$ cat config.mk
export PLATFORM = asap7
export DESIGN_NAME = axi2_rr_arbiter_flat
export DESIGN_NICKNAME = d
export VERILOG_FILES = /design/src/rtl/axi2_rr_arbiter_if.sv /design/src/rtl/axi2_rr_arbiter.sv /design/src/flat_wrapper.sv
export SDC_FILE = /design/constraint.sdc
export NUM_CORES = 1
export LEC_CHECK = 0
export ABC_AREA = 1
export BUFFER_PORTS_ARGS = -buffer_cell BUFx2_ASAP7_75t_R
export CAP_MARGIN = 25
export CORE_AREA = 1 1 25.2 25.4
export CORNER = TC
export DETAILED_ROUTE_END_ITERATION = 8
export DIE_AREA = 0 0 26.2 26.4
export MAX_ROUTING_LAYER = M5
export SKIP_CTS_REPAIR_TIMING = 1
export SYNTH_ARGS = -nofsm -noshare
export SYNTH_HDL_FRONTEND = slang
export SYNTH_SLANG_ARGS = --single-unit
export TNS_END_PERCENT = 1
$ cat constraint.sdc
# times in ps, capacitances in fF
create_clock -name ACLK -period 480 [get_ports ACLK]
set_clock_uncertainty 10 [all_clocks]
set_input_delay 144 -clock ACLK [delete_from_list [all_inputs] [get_ports ACLK]]
set_output_delay 144 -clock ACLK [all_outputs]
set_load 3 [all_outputs]
$ cat src/rtl/axi2_rr_arbiter_if.sv
// rtl/axi2_rr_arbiter_if.sv - AXI3 five-channel bundle shared by both master ports and the bridge port
interface axi2_rr_arbiter_if #(
   parameter int ID_WIDTH   = 4,
   parameter int ADDR_WIDTH = 32
);
   logic [ID_WIDTH-1:0]   awid;
   logic [ADDR_WIDTH-1:0] awaddr;
   logic [3:0]            awlen;
   logic [2:0]            awsize;
   logic [1:0]            awburst;
   logic                  awvalid;
   logic                  awready;

   logic [ID_WIDTH-1:0]   wid;
   logic [63:0]           wdata;
   logic [7:0]            wstrb;
   logic                  wlast;
   logic                  wvalid;
   logic                  wready;

   logic [ID_WIDTH-1:0]   bid;
   logic [1:0]            bresp;
   logic                  bvalid;
   logic                  bready;

   logic [ID_WIDTH-1:0]   arid;
   logic [ADDR_WIDTH-1:0] araddr;
   logic [3:0]            arlen;
   logic [2:0]            arsize;
   logic [1:0]            arburst;
   logic                  arvalid;
   logic                  arready;

   logic [ID_WIDTH-1:0]   rid;
   logic [63:0]           rdata;
   logic [1:0]            rresp;
   logic                  rlast;
   logic                  rvalid;
   logic                  rready;

   modport master (
      output awid, awaddr, awlen, awsize, awburst, awvalid,
      input  awready,
      output wid, wdata, wstrb, wlast, wvalid,
      input  wready,
      input  bid, bresp, bvalid,
      output bready,
      output arid, araddr, arlen, arsize, arburst, arvalid,
      input  arready,
      input  rid, rdata, rresp, rlast, rvalid,
      output rready
   );

   modport slave (
      input  awid, awaddr, awlen, awsize, awburst, awvalid,
      output awready,
      input  wid, wdata, wstrb, wlast, wvalid,
      output wready,
      output bid, bresp, bvalid,
      input  bready,
      input  arid, araddr, arlen, arsize, arburst, arvalid,
      output arready,
      output rid, rdata, rresp, rlast, rvalid,
      input  rready
   );
endinterface

$ cat src/rtl/axi2_rr_arbiter.sv
// rtl/axi2_rr_arbiter.sv - two-master round-robin AXI3 arbiter, one transaction in flight
module axi2_rr_arbiter (
   input  logic              ACLK,
   input  logic              ARESETN,
   axi2_rr_arbiter_if.slave  m0,
   axi2_rr_arbiter_if.slave  m1,
   axi2_rr_arbiter_if.master s,
   output logic              LEN_ERR,
   output logic [1:0]        GRANT,
   output logic              BUSY
);
   typedef enum logic [2:0] {IDLE, WADDR, WDATA, WRESP, RADDR, RDATA} state_t;

   state_t     state;
   logic [1:0] ptr;
   logic [3:0] beat_cnt;
   logic [3:0] awlen_q;

   logic [3:0] req;
   logic [1:0] sel;
   logic [1:0] idx;
   logic       found;

   assign req = {m1.arvalid, m1.awvalid, m0.arvalid, m0.awvalid};

   always_comb begin
      sel   = ptr;
      idx   = ptr;
      found = 1'b0;
      for (int i = 0; i < 4; i++) begin
         idx = ptr + 2'(i);
         if (!found && req[idx]) begin
            sel   = idx;
            found = 1'b1;
         end
      end
   end

   // GRANT[1] picks the master; the active channel comes from the state alone.
   logic gm;
   logic ph_aw, ph_w, ph_b, ph_ar, ph_r;
   assign gm    = GRANT[1];
   assign ph_aw = (state == WADDR);
   assign ph_w  = (state == WDATA);
   assign ph_b  = (state == WRESP);
   assign ph_ar = (state == RADDR);
   assign ph_r  = (state == RDATA);

   assign s.awvalid = ph_aw & (gm ? m1.awvalid : m0.awvalid);
   assign s.awid    = ph_aw ? (gm ? m1.awid    : m0.awid)    : '0;
   assign s.awaddr  = ph_aw ? (gm ? m1.awaddr  : m0.awaddr)  : '0;
   assign s.awlen   = ph_aw ? (gm ? m1.awlen   : m0.awlen)   : '0;
   assign s.awsize  = ph_aw ? (gm ? m1.awsize  : m0.awsize)  : '0;
   assign s.awburst = ph_aw ? (gm ? m1.awburst : m0.awburst) : '0;
   assign m0.awready = ph_aw & ~gm & s.awready;
   assign m1.awready = ph_aw &  gm & s.awready;

   assign s.wvalid = ph_w & (gm ? m1.wvalid : m0.wvalid);
   assign s.wid    = ph_w ? (gm ? m1.wid   : m0.wid)   : '0;
   assign s.wdata  = ph_w ? (gm ? m1.wdata : m0.wdata) : '0;
   assign s.wstrb  = ph_w ? (gm ? m1.wstrb : m0.wstrb) : '0;
   assign s.wlast  = ph_w & (gm ? m1.wlast : m0.wlast);
   assign m0.wready = ph_w & ~gm & s.wready;
   assign m1.wready = ph_w &  gm & s.wready;

   assign s.bready  = ph_b & (gm ? m1.bready : m0.bready);
   assign m0.bvalid = ph_b & ~gm & s.bvalid;
   assign m1.bvalid = ph_b &  gm & s.bvalid;
   assign m0.bid    = (ph_b & ~gm) ? s.bid   : '0;
   assign m1.bid    = (ph_b &  gm) ? s.bid   : '0;
   assign m0.bresp  = (ph_b & ~gm) ? s.bresp : '0;
   assign m1.bresp  = (ph_b &  gm) ? s.bresp : '0;

   assign s.arvalid = ph_ar & (gm ? m1.arvalid : m0.arvalid);
   assign s.arid    = ph_ar ? (gm ? m1.arid    : m0.arid)    : '0;
   assign s.araddr  = ph_ar ? (gm ? m1.araddr  : m0.araddr)  : '0;
   assign s.arlen   = ph_ar ? (gm ? m1.arlen   : m0.arlen)   : '0;
   assign s.arsize  = ph_ar ? (gm ? m1.arsize  : m0.arsize)  : '0;
   assign s.arburst = ph_ar ? (gm ? m1.arburst : m0.arburst) : '0;
   assign m0.arready = ph_ar & ~gm & s.arready;
   assign m1.arready = ph_ar &  gm & s.arready;

   assign s.rready  = ph_r & (gm ? m1.rready : m0.rready);
   assign m0.rvalid = ph_r & ~gm & s.rvalid;
   assign m1.rvalid = ph_r &  gm & s.rvalid;
   assign m0.rid    = (ph_r & ~gm) ? s.rid   : '0;
   assign m1.rid    = (ph_r &  gm) ? s.rid   : '0;
   assign m0.rdata  = (ph_r & ~gm) ? s.rdata : '0;
   assign m1.rdata  = (ph_r &  gm) ? s.rdata : '0;
   assign m0.rresp  = (ph_r & ~gm) ? s.rresp : '0;
   assign m1.rresp  = (ph_r &  gm) ? s.rresp : '0;
   assign m0.rlast  = ph_r & ~gm & s.rlast;
   assign m1.rlast  = ph_r &  gm & s.rlast;

   logic aw_hs, w_hs, b_hs, ar_hs, r_hs;
   assign aw_hs = s.awvalid & s.awready;
   assign w_hs  = s.wvalid  & s.wready;
   assign b_hs  = s.bvalid  & s.bready;
   assign ar_hs = s.arvalid & s.arready;
   assign r_hs  = s.rvalid  & s.rready;

   always_ff @(posedge ACLK or negedge ARESETN) begin
      if (!ARESETN) begin
         state    <= IDLE;
         ptr      <= 2'd0;
         GRANT    <= 2'd0;
         BUSY     <= 1'b0;
         LEN_ERR  <= 1'b0;
         beat_cnt <= 4'd0;
         awlen_q  <= 4'd0;
      end else begin
         case (state)
            IDLE: begin
               if (|req) begin
                  GRANT <= sel;
                  ptr   <= sel + 2'd1;
                  BUSY  <= 1'b1;
                  state <= sel[0] ? RADDR : WADDR;
               end
            end
            WADDR: begin
               if (aw_hs) begin
                  awlen_q  <= s.awlen;
                  beat_cnt <= 4'd0;
                  state    <= WDATA;
               end
            end
            WDATA: begin
               // A missing WLAST on the AWLEN beat is flagged but the burst runs on to WLAST.
               if (w_hs) begin
                  beat_cnt <= beat_cnt + 4'd1;
                  if (s.wlast) begin
                     if (beat_cnt != awlen_q)
                        LEN_ERR <= 1'b1;
                     state <= WRESP;
                  end else if (beat_cnt == awlen_q) begin
                     LEN_ERR <= 1'b1;
                  end
               end
            end
            WRESP: begin
               if (b_hs) begin
                  state <= IDLE;
                  BUSY  <= 1'b0;
               end
            end
            RADDR: begin
               if (ar_hs)
                  state <= RDATA;
            end
            RDATA: begin
               if (r_hs && s.rlast) begin
                  state <= IDLE;
                  BUSY  <= 1'b0;
               end
            end
            default: begin
               state <= IDLE;
               BUSY  <= 1'b0;
            end
         endcase
      end
   end
endmodule

$ cat src/flat_wrapper.sv
// flat-port wrapper written by rule: the top's interface ports become plain ports
module axi2_rr_arbiter_flat 
  (ACLK, ARESETN, LEN_ERR, GRANT, BUSY, m0_awid, m0_awaddr, m0_awlen, m0_awsize, m0_awburst, m0_awvalid, m0_awready, m0_wid, m0_wdata, m0_wstrb, m0_wlast, m0_wvalid, m0_wready, m0_bid, m0_bresp, m0_bvalid, m0_bready, m0_arid, m0_araddr, m0_arlen, m0_arsize, m0_arburst, m0_arvalid, m0_arready, m0_rid, m0_rdata, m0_rresp, m0_rlast, m0_rvalid, m0_rready, m1_awid, m1_awaddr, m1_awlen, m1_awsize, m1_awburst, m1_awvalid, m1_awready, m1_wid, m1_wdata, m1_wstrb, m1_wlast, m1_wvalid, m1_wready, m1_bid, m1_bresp, m1_bvalid, m1_bready, m1_arid, m1_araddr, m1_arlen, m1_arsize, m1_arburst, m1_arvalid, m1_arready, m1_rid, m1_rdata, m1_rresp, m1_rlast, m1_rvalid, m1_rready, s_awid, s_awaddr, s_awlen, s_awsize, s_awburst, s_awvalid, s_awready, s_wid, s_wdata, s_wstrb, s_wlast, s_wvalid, s_wready, s_bid, s_bresp, s_bvalid, s_bready, s_arid, s_araddr, s_arlen, s_arsize, s_arburst, s_arvalid, s_arready, s_rid, s_rdata, s_rresp, s_rlast, s_rvalid, s_rready);
  axi2_rr_arbiter_if #(.ID_WIDTH(4), .ADDR_WIDTH(32)) m0_i ();
  axi2_rr_arbiter_if #(.ID_WIDTH(4), .ADDR_WIDTH(32)) m1_i ();
  axi2_rr_arbiter_if #(.ID_WIDTH(4), .ADDR_WIDTH(32)) s_i ();
  input  logic ACLK;
  input  logic ARESETN;
  output logic LEN_ERR;
  output logic [1:0] GRANT;
  output logic BUSY;
  input wire logic [$bits(m0_i.awid)-1:0] m0_awid;
  input wire logic [$bits(m0_i.awaddr)-1:0] m0_awaddr;
  input wire logic [$bits(m0_i.awlen)-1:0] m0_awlen;
  input wire logic [$bits(m0_i.awsize)-1:0] m0_awsize;
  input wire logic [$bits(m0_i.awburst)-1:0] m0_awburst;
  input wire logic [$bits(m0_i.awvalid)-1:0] m0_awvalid;
  output wire logic [$bits(m0_i.awready)-1:0] m0_awready;
  input wire logic [$bits(m0_i.wid)-1:0] m0_wid;
  input wire logic [$bits(m0_i.wdata)-1:0] m0_wdata;
  input wire logic [$bits(m0_i.wstrb)-1:0] m0_wstrb;
  input wire logic [$bits(m0_i.wlast)-1:0] m0_wlast;
  input wire logic [$bits(m0_i.wvalid)-1:0] m0_wvalid;
  output wire logic [$bits(m0_i.wready)-1:0] m0_wready;
  output wire logic [$bits(m0_i.bid)-1:0] m0_bid;
  output wire logic [$bits(m0_i.bresp)-1:0] m0_bresp;
  output wire logic [$bits(m0_i.bvalid)-1:0] m0_bvalid;
  input wire logic [$bits(m0_i.bready)-1:0] m0_bready;
  input wire logic [$bits(m0_i.arid)-1:0] m0_arid;
  input wire logic [$bits(m0_i.araddr)-1:0] m0_araddr;
  input wire logic [$bits(m0_i.arlen)-1:0] m0_arlen;
  input wire logic [$bits(m0_i.arsize)-1:0] m0_arsize;
  input wire logic [$bits(m0_i.arburst)-1:0] m0_arburst;
  input wire logic [$bits(m0_i.arvalid)-1:0] m0_arvalid;
  output wire logic [$bits(m0_i.arready)-1:0] m0_arready;
  output wire logic [$bits(m0_i.rid)-1:0] m0_rid;
  output wire logic [$bits(m0_i.rdata)-1:0] m0_rdata;
  output wire logic [$bits(m0_i.rresp)-1:0] m0_rresp;
  output wire logic [$bits(m0_i.rlast)-1:0] m0_rlast;
  output wire logic [$bits(m0_i.rvalid)-1:0] m0_rvalid;
  input wire logic [$bits(m0_i.rready)-1:0] m0_rready;
  input wire logic [$bits(m1_i.awid)-1:0] m1_awid;
  input wire logic [$bits(m1_i.awaddr)-1:0] m1_awaddr;
  input wire logic [$bits(m1_i.awlen)-1:0] m1_awlen;
  input wire logic [$bits(m1_i.awsize)-1:0] m1_awsize;
  input wire logic [$bits(m1_i.awburst)-1:0] m1_awburst;
  input wire logic [$bits(m1_i.awvalid)-1:0] m1_awvalid;
  output wire logic [$bits(m1_i.awready)-1:0] m1_awready;
  input wire logic [$bits(m1_i.wid)-1:0] m1_wid;
  input wire logic [$bits(m1_i.wdata)-1:0] m1_wdata;
  input wire logic [$bits(m1_i.wstrb)-1:0] m1_wstrb;
  input wire logic [$bits(m1_i.wlast)-1:0] m1_wlast;
  input wire logic [$bits(m1_i.wvalid)-1:0] m1_wvalid;
  output wire logic [$bits(m1_i.wready)-1:0] m1_wready;
  output wire logic [$bits(m1_i.bid)-1:0] m1_bid;
  output wire logic [$bits(m1_i.bresp)-1:0] m1_bresp;
  output wire logic [$bits(m1_i.bvalid)-1:0] m1_bvalid;
  input wire logic [$bits(m1_i.bready)-1:0] m1_bready;
  input wire logic [$bits(m1_i.arid)-1:0] m1_arid;
  input wire logic [$bits(m1_i.araddr)-1:0] m1_araddr;
  input wire logic [$bits(m1_i.arlen)-1:0] m1_arlen;
  input wire logic [$bits(m1_i.arsize)-1:0] m1_arsize;
  input wire logic [$bits(m1_i.arburst)-1:0] m1_arburst;
  input wire logic [$bits(m1_i.arvalid)-1:0] m1_arvalid;
  output wire logic [$bits(m1_i.arready)-1:0] m1_arready;
  output wire logic [$bits(m1_i.rid)-1:0] m1_rid;
  output wire logic [$bits(m1_i.rdata)-1:0] m1_rdata;
  output wire logic [$bits(m1_i.rresp)-1:0] m1_rresp;
  output wire logic [$bits(m1_i.rlast)-1:0] m1_rlast;
  output wire logic [$bits(m1_i.rvalid)-1:0] m1_rvalid;
  input wire logic [$bits(m1_i.rready)-1:0] m1_rready;
  output wire logic [$bits(s_i.awid)-1:0] s_awid;
  output wire logic [$bits(s_i.awaddr)-1:0] s_awaddr;
  output wire logic [$bits(s_i.awlen)-1:0] s_awlen;
  output wire logic [$bits(s_i.awsize)-1:0] s_awsize;
  output wire logic [$bits(s_i.awburst)-1:0] s_awburst;
  output wire logic [$bits(s_i.awvalid)-1:0] s_awvalid;
  input wire logic [$bits(s_i.awready)-1:0] s_awready;
  output wire logic [$bits(s_i.wid)-1:0] s_wid;
  output wire logic [$bits(s_i.wdata)-1:0] s_wdata;
  output wire logic [$bits(s_i.wstrb)-1:0] s_wstrb;
  output wire logic [$bits(s_i.wlast)-1:0] s_wlast;
  output wire logic [$bits(s_i.wvalid)-1:0] s_wvalid;
  input wire logic [$bits(s_i.wready)-1:0] s_wready;
  input wire logic [$bits(s_i.bid)-1:0] s_bid;
  input wire logic [$bits(s_i.bresp)-1:0] s_bresp;
  input wire logic [$bits(s_i.bvalid)-1:0] s_bvalid;
  output wire logic [$bits(s_i.bready)-1:0] s_bready;
  output wire logic [$bits(s_i.arid)-1:0] s_arid;
  output wire logic [$bits(s_i.araddr)-1:0] s_araddr;
  output wire logic [$bits(s_i.arlen)-1:0] s_arlen;
  output wire logic [$bits(s_i.arsize)-1:0] s_arsize;
  output wire logic [$bits(s_i.arburst)-1:0] s_arburst;
  output wire logic [$bits(s_i.arvalid)-1:0] s_arvalid;
  input wire logic [$bits(s_i.arready)-1:0] s_arready;
  input wire logic [$bits(s_i.rid)-1:0] s_rid;
  input wire logic [$bits(s_i.rdata)-1:0] s_rdata;
  input wire logic [$bits(s_i.rresp)-1:0] s_rresp;
  input wire logic [$bits(s_i.rlast)-1:0] s_rlast;
  input wire logic [$bits(s_i.rvalid)-1:0] s_rvalid;
  output wire logic [$bits(s_i.rready)-1:0] s_rready;
  assign m0_i.awid = m0_awid;
  assign m0_i.awaddr = m0_awaddr;
  assign m0_i.awlen = m0_awlen;
  assign m0_i.awsize = m0_awsize;
  assign m0_i.awburst = m0_awburst;
  assign m0_i.awvalid = m0_awvalid;
  assign m0_awready = m0_i.awready;
  assign m0_i.wid = m0_wid;
  assign m0_i.wdata = m0_wdata;
  assign m0_i.wstrb = m0_wstrb;
  assign m0_i.wlast = m0_wlast;
  assign m0_i.wvalid = m0_wvalid;
  assign m0_wready = m0_i.wready;
  assign m0_bid = m0_i.bid;
  assign m0_bresp = m0_i.bresp;
  assign m0_bvalid = m0_i.bvalid;
  assign m0_i.bready = m0_bready;
  assign m0_i.arid = m0_arid;
  assign m0_i.araddr = m0_araddr;
  assign m0_i.arlen = m0_arlen;
  assign m0_i.arsize = m0_arsize;
  assign m0_i.arburst = m0_arburst;
  assign m0_i.arvalid = m0_arvalid;
  assign m0_arready = m0_i.arready;
  assign m0_rid = m0_i.rid;
  assign m0_rdata = m0_i.rdata;
  assign m0_rresp = m0_i.rresp;
  assign m0_rlast = m0_i.rlast;
  assign m0_rvalid = m0_i.rvalid;
  assign m0_i.rready = m0_rready;
  assign m1_i.awid = m1_awid;
  assign m1_i.awaddr = m1_awaddr;
  assign m1_i.awlen = m1_awlen;
  assign m1_i.awsize = m1_awsize;
  assign m1_i.awburst = m1_awburst;
  assign m1_i.awvalid = m1_awvalid;
  assign m1_awready = m1_i.awready;
  assign m1_i.wid = m1_wid;
  assign m1_i.wdata = m1_wdata;
  assign m1_i.wstrb = m1_wstrb;
  assign m1_i.wlast = m1_wlast;
  assign m1_i.wvalid = m1_wvalid;
  assign m1_wready = m1_i.wready;
  assign m1_bid = m1_i.bid;
  assign m1_bresp = m1_i.bresp;
  assign m1_bvalid = m1_i.bvalid;
  assign m1_i.bready = m1_bready;
  assign m1_i.arid = m1_arid;
  assign m1_i.araddr = m1_araddr;
  assign m1_i.arlen = m1_arlen;
  assign m1_i.arsize = m1_arsize;
  assign m1_i.arburst = m1_arburst;
  assign m1_i.arvalid = m1_arvalid;
  assign m1_arready = m1_i.arready;
  assign m1_rid = m1_i.rid;
  assign m1_rdata = m1_i.rdata;
  assign m1_rresp = m1_i.rresp;
  assign m1_rlast = m1_i.rlast;
  assign m1_rvalid = m1_i.rvalid;
  assign m1_i.rready = m1_rready;
  assign s_awid = s_i.awid;
  assign s_awaddr = s_i.awaddr;
  assign s_awlen = s_i.awlen;
  assign s_awsize = s_i.awsize;
  assign s_awburst = s_i.awburst;
  assign s_awvalid = s_i.awvalid;
  assign s_i.awready = s_awready;
  assign s_wid = s_i.wid;
  assign s_wdata = s_i.wdata;
  assign s_wstrb = s_i.wstrb;
  assign s_wlast = s_i.wlast;
  assign s_wvalid = s_i.wvalid;
  assign s_i.wready = s_wready;
  assign s_i.bid = s_bid;
  assign s_i.bresp = s_bresp;
  assign s_i.bvalid = s_bvalid;
  assign s_bready = s_i.bready;
  assign s_arid = s_i.arid;
  assign s_araddr = s_i.araddr;
  assign s_arlen = s_i.arlen;
  assign s_arsize = s_i.arsize;
  assign s_arburst = s_i.arburst;
  assign s_arvalid = s_i.arvalid;
  assign s_i.arready = s_arready;
  assign s_i.rid = s_rid;
  assign s_i.rdata = s_rdata;
  assign s_i.rresp = s_rresp;
  assign s_i.rlast = s_rlast;
  assign s_i.rvalid = s_rvalid;
  assign s_rready = s_i.rready;
  axi2_rr_arbiter u_core (.ACLK(ACLK), .ARESETN(ARESETN), .m0(m0_i), .m1(m1_i), .s(s_i), .LEN_ERR(LEN_ERR), .GRANT(GRANT), .BUSY(BUSY));
endmodule
## Yosys cells after proc, flatten, opt, wreduce, memory -nomap -nowiden

Cells that the tools add are included.
W data, S select, Z words.

- Latch bits: 0
- Bits in read-only memories: 0
- Input bits: 428
- Memories: 0
- Bits in registers: 17
- RAM bits: 0

- Eq/ne operators: 15
- $add $sub $neg: 5
- Magnitude comparators: 4
- Multiply operators: 0
- Reduce and logical (&&, ||, !) cells: 18
- Bitwise operators: 35
- Div/mod/pow operators: 0
- Shift-type cells: 0
- Mux-type cells: 75

Operators by type and width:

| cell | count |
|---|---|
| $mux W64 | 4 |
| $mux W32 | 4 |
| $mux W4 | 16 |
| $mux W3 | 12 |
| $and A1 B1 Y1 | 33 |
| $mux W2 | 11 |
| $mux W1 | 19 |
| $pmux W3 S6 | 1 |
| $mux W8 | 2 |
| $lt A2 B3 Y1 const B | 4 |
| $ne A2 B2 Y1 const B | 6 |
| $bmux W1 S2 | 4 |
| $pmux W4 S2 | 1 |
| $reduce_and A4 Y1 | 2 |
| $reduce_and A7 Y1 | 1 |
| $eq A3 B2 Y1 const B | 2 |
| $eq A3 B3 Y1 const B | 2 |
| $add A2 B1 Y2 const B | 2 |
| $add A2 B2 Y2 const B | 2 |
| $add A4 B1 Y4 const B | 1 |
| $eq A4 B4 Y1 | 1 |
| $logic_and A1 B1 Y1 | 4 |
| $ne A2 B1 Y1 const B | 2 |
| $ne A4 B4 Y1 | 1 |
| other kinds (10) | 15 |

## Depth between registers and ports, before layout

Gate-level depths: netlist of the first run.

- Depth in word-level cells: 15
- Depth in mapped cells: 13
- Gate-level depth less buffers: 12

## Worst setup path after synthesis of the first run

OpenSTA, ideal clock, no wires.

- Path kind: register to output
- Start point: register u_core.state[2]
- End point: output m0_rdata[20]
- Data required time: 326.0 ps
- Stages on the path, launching flop included: 7
- Slack: 51.4 ps
- Data arrival time: 274.6 ps
- Path buffers: 3
- Path through: DFFASRHQNx1 INVx1 AND3x1 BUFx2 BUFx2 BUFx2 AND3x1

- Longest elaborated chain between the ends: 3

Ends and longest elaborated chain:

| element | RTL line | RTL |
|---|---|---|
| start, declared | axi2_rr_arbiter.sv:14 | `state_t state;` |
| start signal, assigned | axi2_rr_arbiter.sv:118 | `state <= sel[0] ? RADDR : WADDR;` |
| $eq A3 B3 Y1 | axi2_rr_arbiter.sv:47 | `assign ph_r = (state == RDATA);` |
| $and A1 B1 Y1 | axi2_rr_arbiter.sv:88 | `assign m0.rdata = (ph_r & ~gm) ? s.rdata : '0;` |
| $mux W64 | axi2_rr_arbiter.sv:88 |  |
| end, declared | flat_wrapper.sv:37 | `output wire logic [$bits(m0_i.rdata)-1:0] m0_rdata;` |

No other way between the ends.

## Worst setup path after layout of the first run

- Start point: register u_core.state[1]
- End point: output s_wdata[3]

- Longest elaborated chain between the ends: 2

Ends and longest elaborated chain:

| element | RTL line | RTL |
|---|---|---|
| $eq A3 B2 Y1 | axi2_rr_arbiter.sv:44 | `assign ph_w = (state == WDATA);` |
| $mux W64 | axi2_rr_arbiter.sv:60 | `assign s.wdata = ph_w ? (gm ? m1.wdata : m0.wdata) : '0;` |
| end, declared | flat_wrapper.sv:80 | `output wire logic [$bits(s_i.wdata)-1:0] s_wdata;` |

No other way between the ends.

==> results of run 1 <==
logic make-up (layout without fill, tap and decap cells):
| family | count (synthesis) | after routing |
|---|---|---|
| compound gates | 214 | 214 |
| xor+xnor | 9 | 9 |
| buf+inv | 111 | 834 |
| flops | 17 | 17 |
| other cells | 1 | 17 |
| simple gates | 255 | 255 |
state kept, by name, summed over array words and instances, names as in the netlist:
register	flops
u_core.awlen_q	4
u_core.ptr	2
u_core.BUSY	1
u_core.LEN_ERR	1
u_core.GRANT	2
u_core.state	3
u_core.beat_cnt	4
per-stage QoR:
stage	setup TNS [ps]	setup WS, ps
finish	-135	-6.04
global route	-96.2	-5.28
CTS	-1755	-19.3
global placement	0	31.7
detailed placement	0	31.1
floorplan	0	51.4
where the power goes:
part	switching, uW	leakage, uW	total [uW]	internal (uW)
Clock	15.0	0.00102	45.0	30.0
Combinational	634	0.120	1090	456
Sequential	27.8	0.00279	96.8	69.0
Total	677	0.124	1230	555
how the worst max path moves through the flow:
stage	depth (start not counted)	endpoint	start
global placement	6	s_wdata[36]	u_core.state[1]
global route	5	s_araddr[1]	u_core.state[1]
detailed placement	6	s_wdata[36]	u_core.state[1]
floorplan	6	m0_rdata[20]	u_core.state[2]
CTS	6	s_wdata[36]	u_core.state[1]
finish	6	s_wdata[3]	u_core.state[1]
synthesized netlist by cell type (all sizes together):
library cell	n
NOR2	32
AOI22	1
BUF	76
OAI21	18
OAI22	3
DFFASRHQN	17
TIEHI	1
AO22	166
NOR3	3
AOI21	10
NAND2	24
OR3	1
AND3	173
XOR2	6
AND2	16
OR4	3
XNOR2	3
AO21	8
OA21	8
INV	35
NAND3	3
area by class of cell:
cell class              instances  share of cell area (%)
tie cells                      17                   0.587
multi-input cells             478                    41.3
repair buffers                795                    46.9
inverters                      35                    1.35
well taps                     180                    4.14
clock buffers                   4                   0.576
flip-flops and latches         17                    5.09
routing by layer:
metal	part of all wire, %	vias to the layer above	GRT usage (%)	routed length, um
M7	0	-	-	0
M6	0	0	-	0
M5	10	0	4.08	491
M4	15	434	4.23	729
M3	39	1018	13.0	1880
M2	36	4959	16.5	1770
M1	-	3739	-	-
==> metrics, run 1 <==
DR vias between 10000 and 15000; leading area contributor after synthesis AO22x1; R2R Path Start u_core.GRANT[1]; Hold Path Depth 1; Endpoint, Worst Hold u_core.GRANT[0]; row count 90; ANT cells 0; Seq/Total Area, Yosys 9.75%; HPWL after DPL 4.30 mm; CTS tree done; # IOs 768; root buf cell BUFx8; Max Cap Viol 0; post-synthesis simple-gate area fraction 35.1%; Tightest Hold Check Type flop to flop; fin crit share 101%; Longest Clk Path Bufs 2; VDD IR max around 3.2 mV; cells along the critical path INVx2 -> AND3x4 -> AND2x2 -> BUFx12f -> AO22x1 -> BUFx2; Crit-path slowest cell DFFASRHQNx1; global-route wire length before repair 6.34 mm; chip height around 26 um; Synth top area share about a third; Non-Filler Instances 1526; kind of critical path flop to output port; Reg clk slew, reported paths 15 ps; Syn Inst Count between 600 and 700; Inst Count DP approximately 1500; final core occ roughly 22%; XOR/XNOR Fraction of Synth Area between 2 and 2.5%; Slew Limit Fails 0; main combinational cell family by area after synthesis compound AO/OA/AOI/OAI gates; Die X 26.2 um; die area roughly 690 um2; final weighted congestion in routability-driven placement roughly 0.68; largest net degree at the start of global routing 83; initial core utilization between 10% and 20%; hold violation total from the final report 0; RSZ-0062 raised after global routing true; minimum clock period approximately 490 ps; share of cells above drive strength 1 between 60% and 70%; setup ws final -6.04 ps; Worst Reg-to-Reg Cells 9; multi-input logic area 52.3 um2; total grt overflow 0; WHS 48.5 ps; register-to-register setup slack approximately 47 ps; Compound-Gate Fraction of Synth Area between 40% and 50%; placed inst area about 120 um2; Leak around 0.12 uW; synthesized area approximately 66 um2; final instance area between 100 and 150 um2; hold path start u_core.GRANT[0]; count of cell types in the netlist 30; DR vias/cell 6.65; PortBufs about 770; Power, Total between 1000 and 1500 uW; worst endpoint data arrival time 332 ps; mean area per synthesized cell 0.109 um2; largest cells by area after synthesis AO22x1, AND3x1, DFFASRHQNx1, BUFx2, NOR2x1; first-pass iteration count of the detailed router 4; final setup vio count 36; DRT antenna net count 0; pwr/cell area just under 10000 mW/mm2; CTS H-Tree Depth 1; DRC violation count after routing 0; fmax approximately 2.1 GHz; DR iter-0 viols 227; Total GRT Usage under 10%; worst endpoint required time roughly 330 ps; Layout fillers 2600; Nets around 1800; CP Buf/Inv Count 3; Area Overhead vs Synth 91.7%; Routed WL per cell ~3.2 um; worst slew pin tran about 190 ps; core area ~600 um2; Synth Warn # 1; drt total wl just under 5 mm; Worst-Skew Late Latency roughly 44 ps; Startpoint Class flop; slew margin rel. about two fifths; vias in the first global route roughly 9700; Setup crit end kind output port; violated checks negative setup slack; most frequent cells in the layout BUFx2, AND3x1, AO22x1; Num CTS Buffers 3; Crit path largest cell delay 79 ps; post-synthesis adder-cell area fraction 0%; R2R Path End u_core.state[0]; Top delay family on crit path flip-flops; most common cell after layout, fill and taps aside BUFx2; total clock sinks 17; FF+latch area approximately 6.4 um2; Yosys reg bits 17; outcome finished, violations left; CP max FO 75
Power figures use the tool's default switching activity.
==> run 2: changes to the inputs <==
==> constraint.sdc (replaced) <==
# times in ps, capacitances in fF
create_clock -name ACLK -period 520 [get_ports ACLK]
set_clock_uncertainty 10 [all_clocks]
set_input_delay 156 -clock ACLK [delete_from_list [all_inputs] [get_ports ACLK]]
set_output_delay 156 -clock ACLK [all_outputs]
set_load 3 [all_outputs]
==> metrics, run 2 (synthesized netlist as in run 1, its figures left out) <==
outcome finished, final reports clean; core area 587 um2 (unchanged); setup ws final 13.3 ps (+19.3 ps); Hold Path Depth 1 (unchanged); Nets 1767 (-0.45%); ANT cells 0 (unchanged); Total GRT Usage 9.33% (-0.56 points); DRC violation count after routing 0 (unchanged); DR iter-0 viols 269 (+19%); row count 90 (unchanged); Startpoint Class flop; VDD IR max 2.63 mV (-17%); Die X 26.2 um (unchanged); total clock sinks 17 (unchanged); worst slew pin tran 218 ps (+24.4 ps); Reg clk slew, reported paths 14 ps (about the same); final setup TNS 0 ps (+135 ps); Routed WL per cell 3.01 um (-5.4%); hold path start u_core.GRANT[0]; Max Cap Viol 0 (unchanged); Endpoint, Worst Hold u_core.GRANT[0]; Setup crit end kind output port; RSZ-0062 raised after global routing true; most common cell after layout, fill and taps aside BUFx2; Tightest Hold Check Type flop to flop; DR vias/cell 6.63 (-0.33%); global-route wire length before repair 6.05 mm (-4.5%); minimum clock period a little over 500 ps; # IOs 768 (unchanged); initial core utilization 11.3% (unchanged); PortBufs 767 (unchanged); slew margin rel. 31.9% (-7.6 points); M3 WL post-DR 1.78 mm (-5.2%); R2R Path Start u_core.GRANT[1]; first-pass iteration count of the detailed router 4 (unchanged); HPWL after DPL 4.07 mm (-5.4%); hold violation total from the final report 0 (unchanged); CTS H-Tree Depth 1 (unchanged); pre-CTS WS 44.1 ps (+13.0 ps); DR vias 10100 (-0.86%); worst endpoint data arrival time 341 ps (+9 ps); top flop regs u_core.awlen_q: 4 flops, u_core.beat_cnt: 4 flops, u_core.state: 3 flops; root buf cell BUFx8; final setup vio count 0 (-100%); total grt overflow 0 (unchanged); M4 Wirelength 857 um (+18%); Num CTS Buffers 3 (unchanged); Longest Clk Path Bufs 2 (unchanged); DRT M2 WL 1.48 mm (-16%); WHS 47.7 ps (-0.745 ps); chip height 26.4 um (unchanged); CP max FO 27 (-64%); fmax between 1.5 and 2 GHz; drt total wl 4.58 mm (-5.9%); R2R Path End u_core.state[2]; Worst Reg-to-Reg Cells 9 (unchanged); share of cells above drive strength 1 62.8% (-1.2 points); die area 692 um2 (unchanged); CTS tree done; pwr/cell area 8830 mW/mm2 (-9.2%); largest net degree at the start of global routing 81 (-2.4%); Slew Limit Fails 0 (unchanged); kind of critical path flop to output port; register-to-register setup slack 115 ps (+68 ps); DRT antenna net count 0 (unchanged); worst endpoint required time 354 ps (+28 ps); Area Overhead vs Synth 88.5%; most frequent cells in the layout BUFx2, AND3x1, AO22x1; Worst-Skew Late Latency 44 ps (about the same); vias in the first global route 9684 (-0.10%); Layout fillers 2578 (-0.85%); fin crit share around 100%; final weighted congestion in routability-driven placement 0.679 (+0.13%); Leak 0.119 uW (-3.9%)
==> run 2: cell count changes in the layout (fill, tap and decap cells not counted), moves of 2 or more <==
cell     delta
BUFx2       +2
BUFx3       -2
AND2x6      -2
BUFx12f     -2
AO22x2     -11
BUFx6f      -3
AO22x1     +11
==> run 2: stage by stage <==
step           total power (uW)  instances  area (um2)  utilization [%]
6_report                   1100       1518         125             21.2
5_1_grt                    1150       1518         125             21.2
4_1_cts                    1110       1517         124             21.2
3_5_place_dp               1070       1513         124             21.1
3_3_place_gp               1070       1513         124             21.1
2_1_floorplan               794        623        66.8                -
==> run 2: worst max-delay path: stages, from the launching register on <==
cell and delay (ps):
DFFASRHQNx1 72, INVx1 29, AND3x1 42, AND2x2 54, BUFx3 38, AO22x1 29
BUFx2 26
==> run 2: worst max path at each step <==
stage	start	endpoint	slack, ps	depth (start not counted)
2_1_floorplan	u_core.state[2]	m0_rdata[20]	79	6
3_3_place_gp	u_core.state[2]	m0_rdata[22]	47	5
3_5_place_dp	u_core.state[2]	m0_rdata[22]	44	5
4_1_cts	u_core.state[2]	m0_rdata[22]	-5	5
5_1_grt	u_core.state[0]	s_awaddr[4]	-1	6
6_report	u_core.state[0]	s_awlen[1]	13	6
==> run 2: cell type report <==
type / count / area (um2) / area share, %
clock buffers: 4 / 0.598 / 0.480
multi-input cells: 478 / 51.9 / 41.7
flip-flops and latches: 17 / 6.44 / 5.17
inverters: 35 / 1.71 / 1.37
well taps: 180 / 5.25 / 4.21
repair buffers: 787 / 57.9 / 46.5
tie cells: 17 / 0.744 / 0.597
==> run 2: where the power goes <==
part           internal, uW  switching (uW)  leakage (uW)
sequential             63.7            29.7       0.00279
clock                  21.5            12.8      0.000784
combinational           398             574         0.116
==> run 2: per-layer routing <==
layer | global-route usage (%) | share of wire, % | vias up
M1 | - | - | 3723
M2 | 14.2 | 32 | 4893
M3 | 12.2 | 39 | 1017
M4 | 5.50 | 19 | 430
M5 | 3.83 | 10 | 0
M6 | - | 0 | 0
M7 | - | 0 | -
==> run 3: changes to the inputs <==
--- a/config.mk
+++ b/config.mk
@@ -13,6 +13,7 @@
 export DETAILED_ROUTE_END_ITERATION = 8
 export DIE_AREA = 0 0 26.2 26.4
 export MAX_ROUTING_LAYER = M5
+export PLACE_DENSITY_LB_ADDON = 0.15
 export SKIP_CTS_REPAIR_TIMING = 1
 export SYNTH_ARGS = -nofsm -noshare
 export SYNTH_HDL_FRONTEND = slang
==> metrics, run 3 (synthesized netlist as in run 1, its figures left out) <==
die area 692 um2 (unchanged); Die X 26.2 um (unchanged); pre-CTS WS 37.9 ps (-6.15 ps); first-pass iteration count of the detailed router 4 (unchanged); minimum clock period 514 ps (+6.93 ps); Worst-Skew Late Latency 45 ps (about the same); vias in the first global route 9537 (-1.5%); root buf cell BUFx8; outcome finished, final reports clean; HPWL after DPL 4.19 mm (+2.9%); PortBufs 767 (unchanged); total clock sinks 17 (unchanged); CTS tree done; DRT antenna net count 0 (unchanged); slew margin rel. 47.2% (+15 points); chip height 26.4 um (unchanged); global-route wire length before repair 6.37 mm (+5.3%); most frequent cells in the layout BUFx2, AND3x1, AO22x1; Worst Reg-to-Reg Cells 10 (+1); core area 587 um2 (unchanged); Inst Count DP 1510 (-0.20%); ANT cells 0 (unchanged); Routed WL per cell 3.17 um (+5.0%); share of cells above drive strength 1 63.1% (+0.27 points); final setup vio count 0 (unchanged); fmax 1.95 GHz (-1.3%); final core occ 21.3% (+0.060 points); DR vias/cell 6.55 (-1.2%); worst endpoint data arrival time 348 ps (+7 ps); kind of critical path flop to output port; Startpoint Class flop; worst endpoint required time 354 ps (about the same); Leak 0.120 uW (+0.76%); pwr/cell area 8870 mW/mm2 (+0.49%); top flop regs u_core.awlen_q: 4 flops, u_core.beat_cnt: 4 flops, u_core.state: 3 flops; row count 90 (unchanged); placed inst area 124 um2 (about the same); initial core utilization 11.3% (unchanged); DRC violation count after routing 0 (unchanged); Non-Filler Instances 1517 (-0.066%); most common cell after layout, fill and taps aside BUFx2; DR iter-0 viols 183 (-32%); drt total wl 4.80 mm (+5.0%); Tightest Hold Check Type flop to flop; setup ws final 6.36 ps (-6.93 ps); RSZ-0062 raised after global routing true; Slew Limit Fails 0 (unchanged); worst slew pin tran 169 ps (-49.0 ps); CTS H-Tree Depth 1 (unchanged); Reg clk slew, reported paths 15 ps (about the same); DR vias 9938 (-1.2%); total grt overflow 0 (unchanged); largest net degree at the start of global routing 82 (+1.2%); hold violation total from the final report 0 (unchanged); VDD IR max 2.19 mV (-17%); CP max FO 75 (+180%); Max Cap Viol 0 (unchanged); Power, Total 1110 uW (+0.77%); Num CTS Buffers 3 (unchanged); Nets 1766 (-0.057%); # IOs 768 (unchanged); final weighted congestion in routability-driven placement 0.669 (-1.5%); fin crit share 98.8% (+1.3 points); Area Overhead vs Synth 89.0%; Setup crit end kind output port; final instance area 125 um2 (+0.28%); Total GRT Usage 9.90% (+0.57 points); Longest Clk Path Bufs 2 (unchanged); crit path launch u_core.state[1]; R2R Path Start u_core.GRANT[1]; register-to-register setup slack 125 ps (+10 ps); crit path to s_wdata[12]; R2R Path End u_core.state[0]
-- run 3: changes by cell type in the layout (fill, tap and decap cells not counted), moves of 2 or more --
cell,change
AO22x1,-4
BUFx6f,+2
AO22x2,+4
BUFx3,-4
-- run 3: where the power goes --
| part | internal (uW) | total [uW] | switching, uW |
|---|---|---|---|
| combinational | 401 | 975 | 574 |
| clock | 27.7 | 41.2 | 13.5 |
| sequential | 63.7 | 92.4 | 28.7 |
-- run 3: critical path, cell delays in order, from the launching register on --
cell and delay [ps]:
DFFASRHQNx1 74, INVx2 18, AND3x2 43, AND2x2 31, BUFx6f 31, AO22x1 41, BUFx2 26
-- run 3: area by class of cell --
type	count	area, um2
tie	17	0.744
fill	2756	462
multi-input combinational	478	52.1
inverter	35	1.69
timing repair buffer	786	58.0
tap	180	5.25
clock buffer	4	0.729
sequential	17	6.44
-- run 3: through the flow --
step / hold slack (ps) / setup TNS (ps)
after floorplan: 45.0 / 0
after global placement: 47.3 / 0
after detailed placement: 48.2 / 0
after CTS: 48.1 / -262
after global routing: 49.1 / -3.68
final: 46.8 / 0
-- run 3: worst min-delay path by stage --
stage / slack, ps / to / start / cells after the start
finish: 47 / u_core.GRANT[0] / u_core.GRANT[0] / 1
global route: 49 / u_core.GRANT[0] / u_core.GRANT[0] / 1
CTS: 48 / u_core.GRANT[0] / u_core.GRANT[0] / 1
detailed placement: 48 / u_core.GRANT[0] / u_core.GRANT[0] / 1
global placement: 47 / u_core.GRANT[0] / u_core.GRANT[0] / 1
floorplan: 45 / u_core.GRANT[0] / u_core.GRANT[0] / 1
-- run 3: routing by layer --
metal  wire length (um)  share of wire [%]  global-route usage [%]
M7                    0                  0                       -
M6                    0                  0                       -
M5                  590                 12                    4.98
M4                  727                 15                    4.72
M3                 1850                 39                    13.1
M2                 1630                 34                    15.1
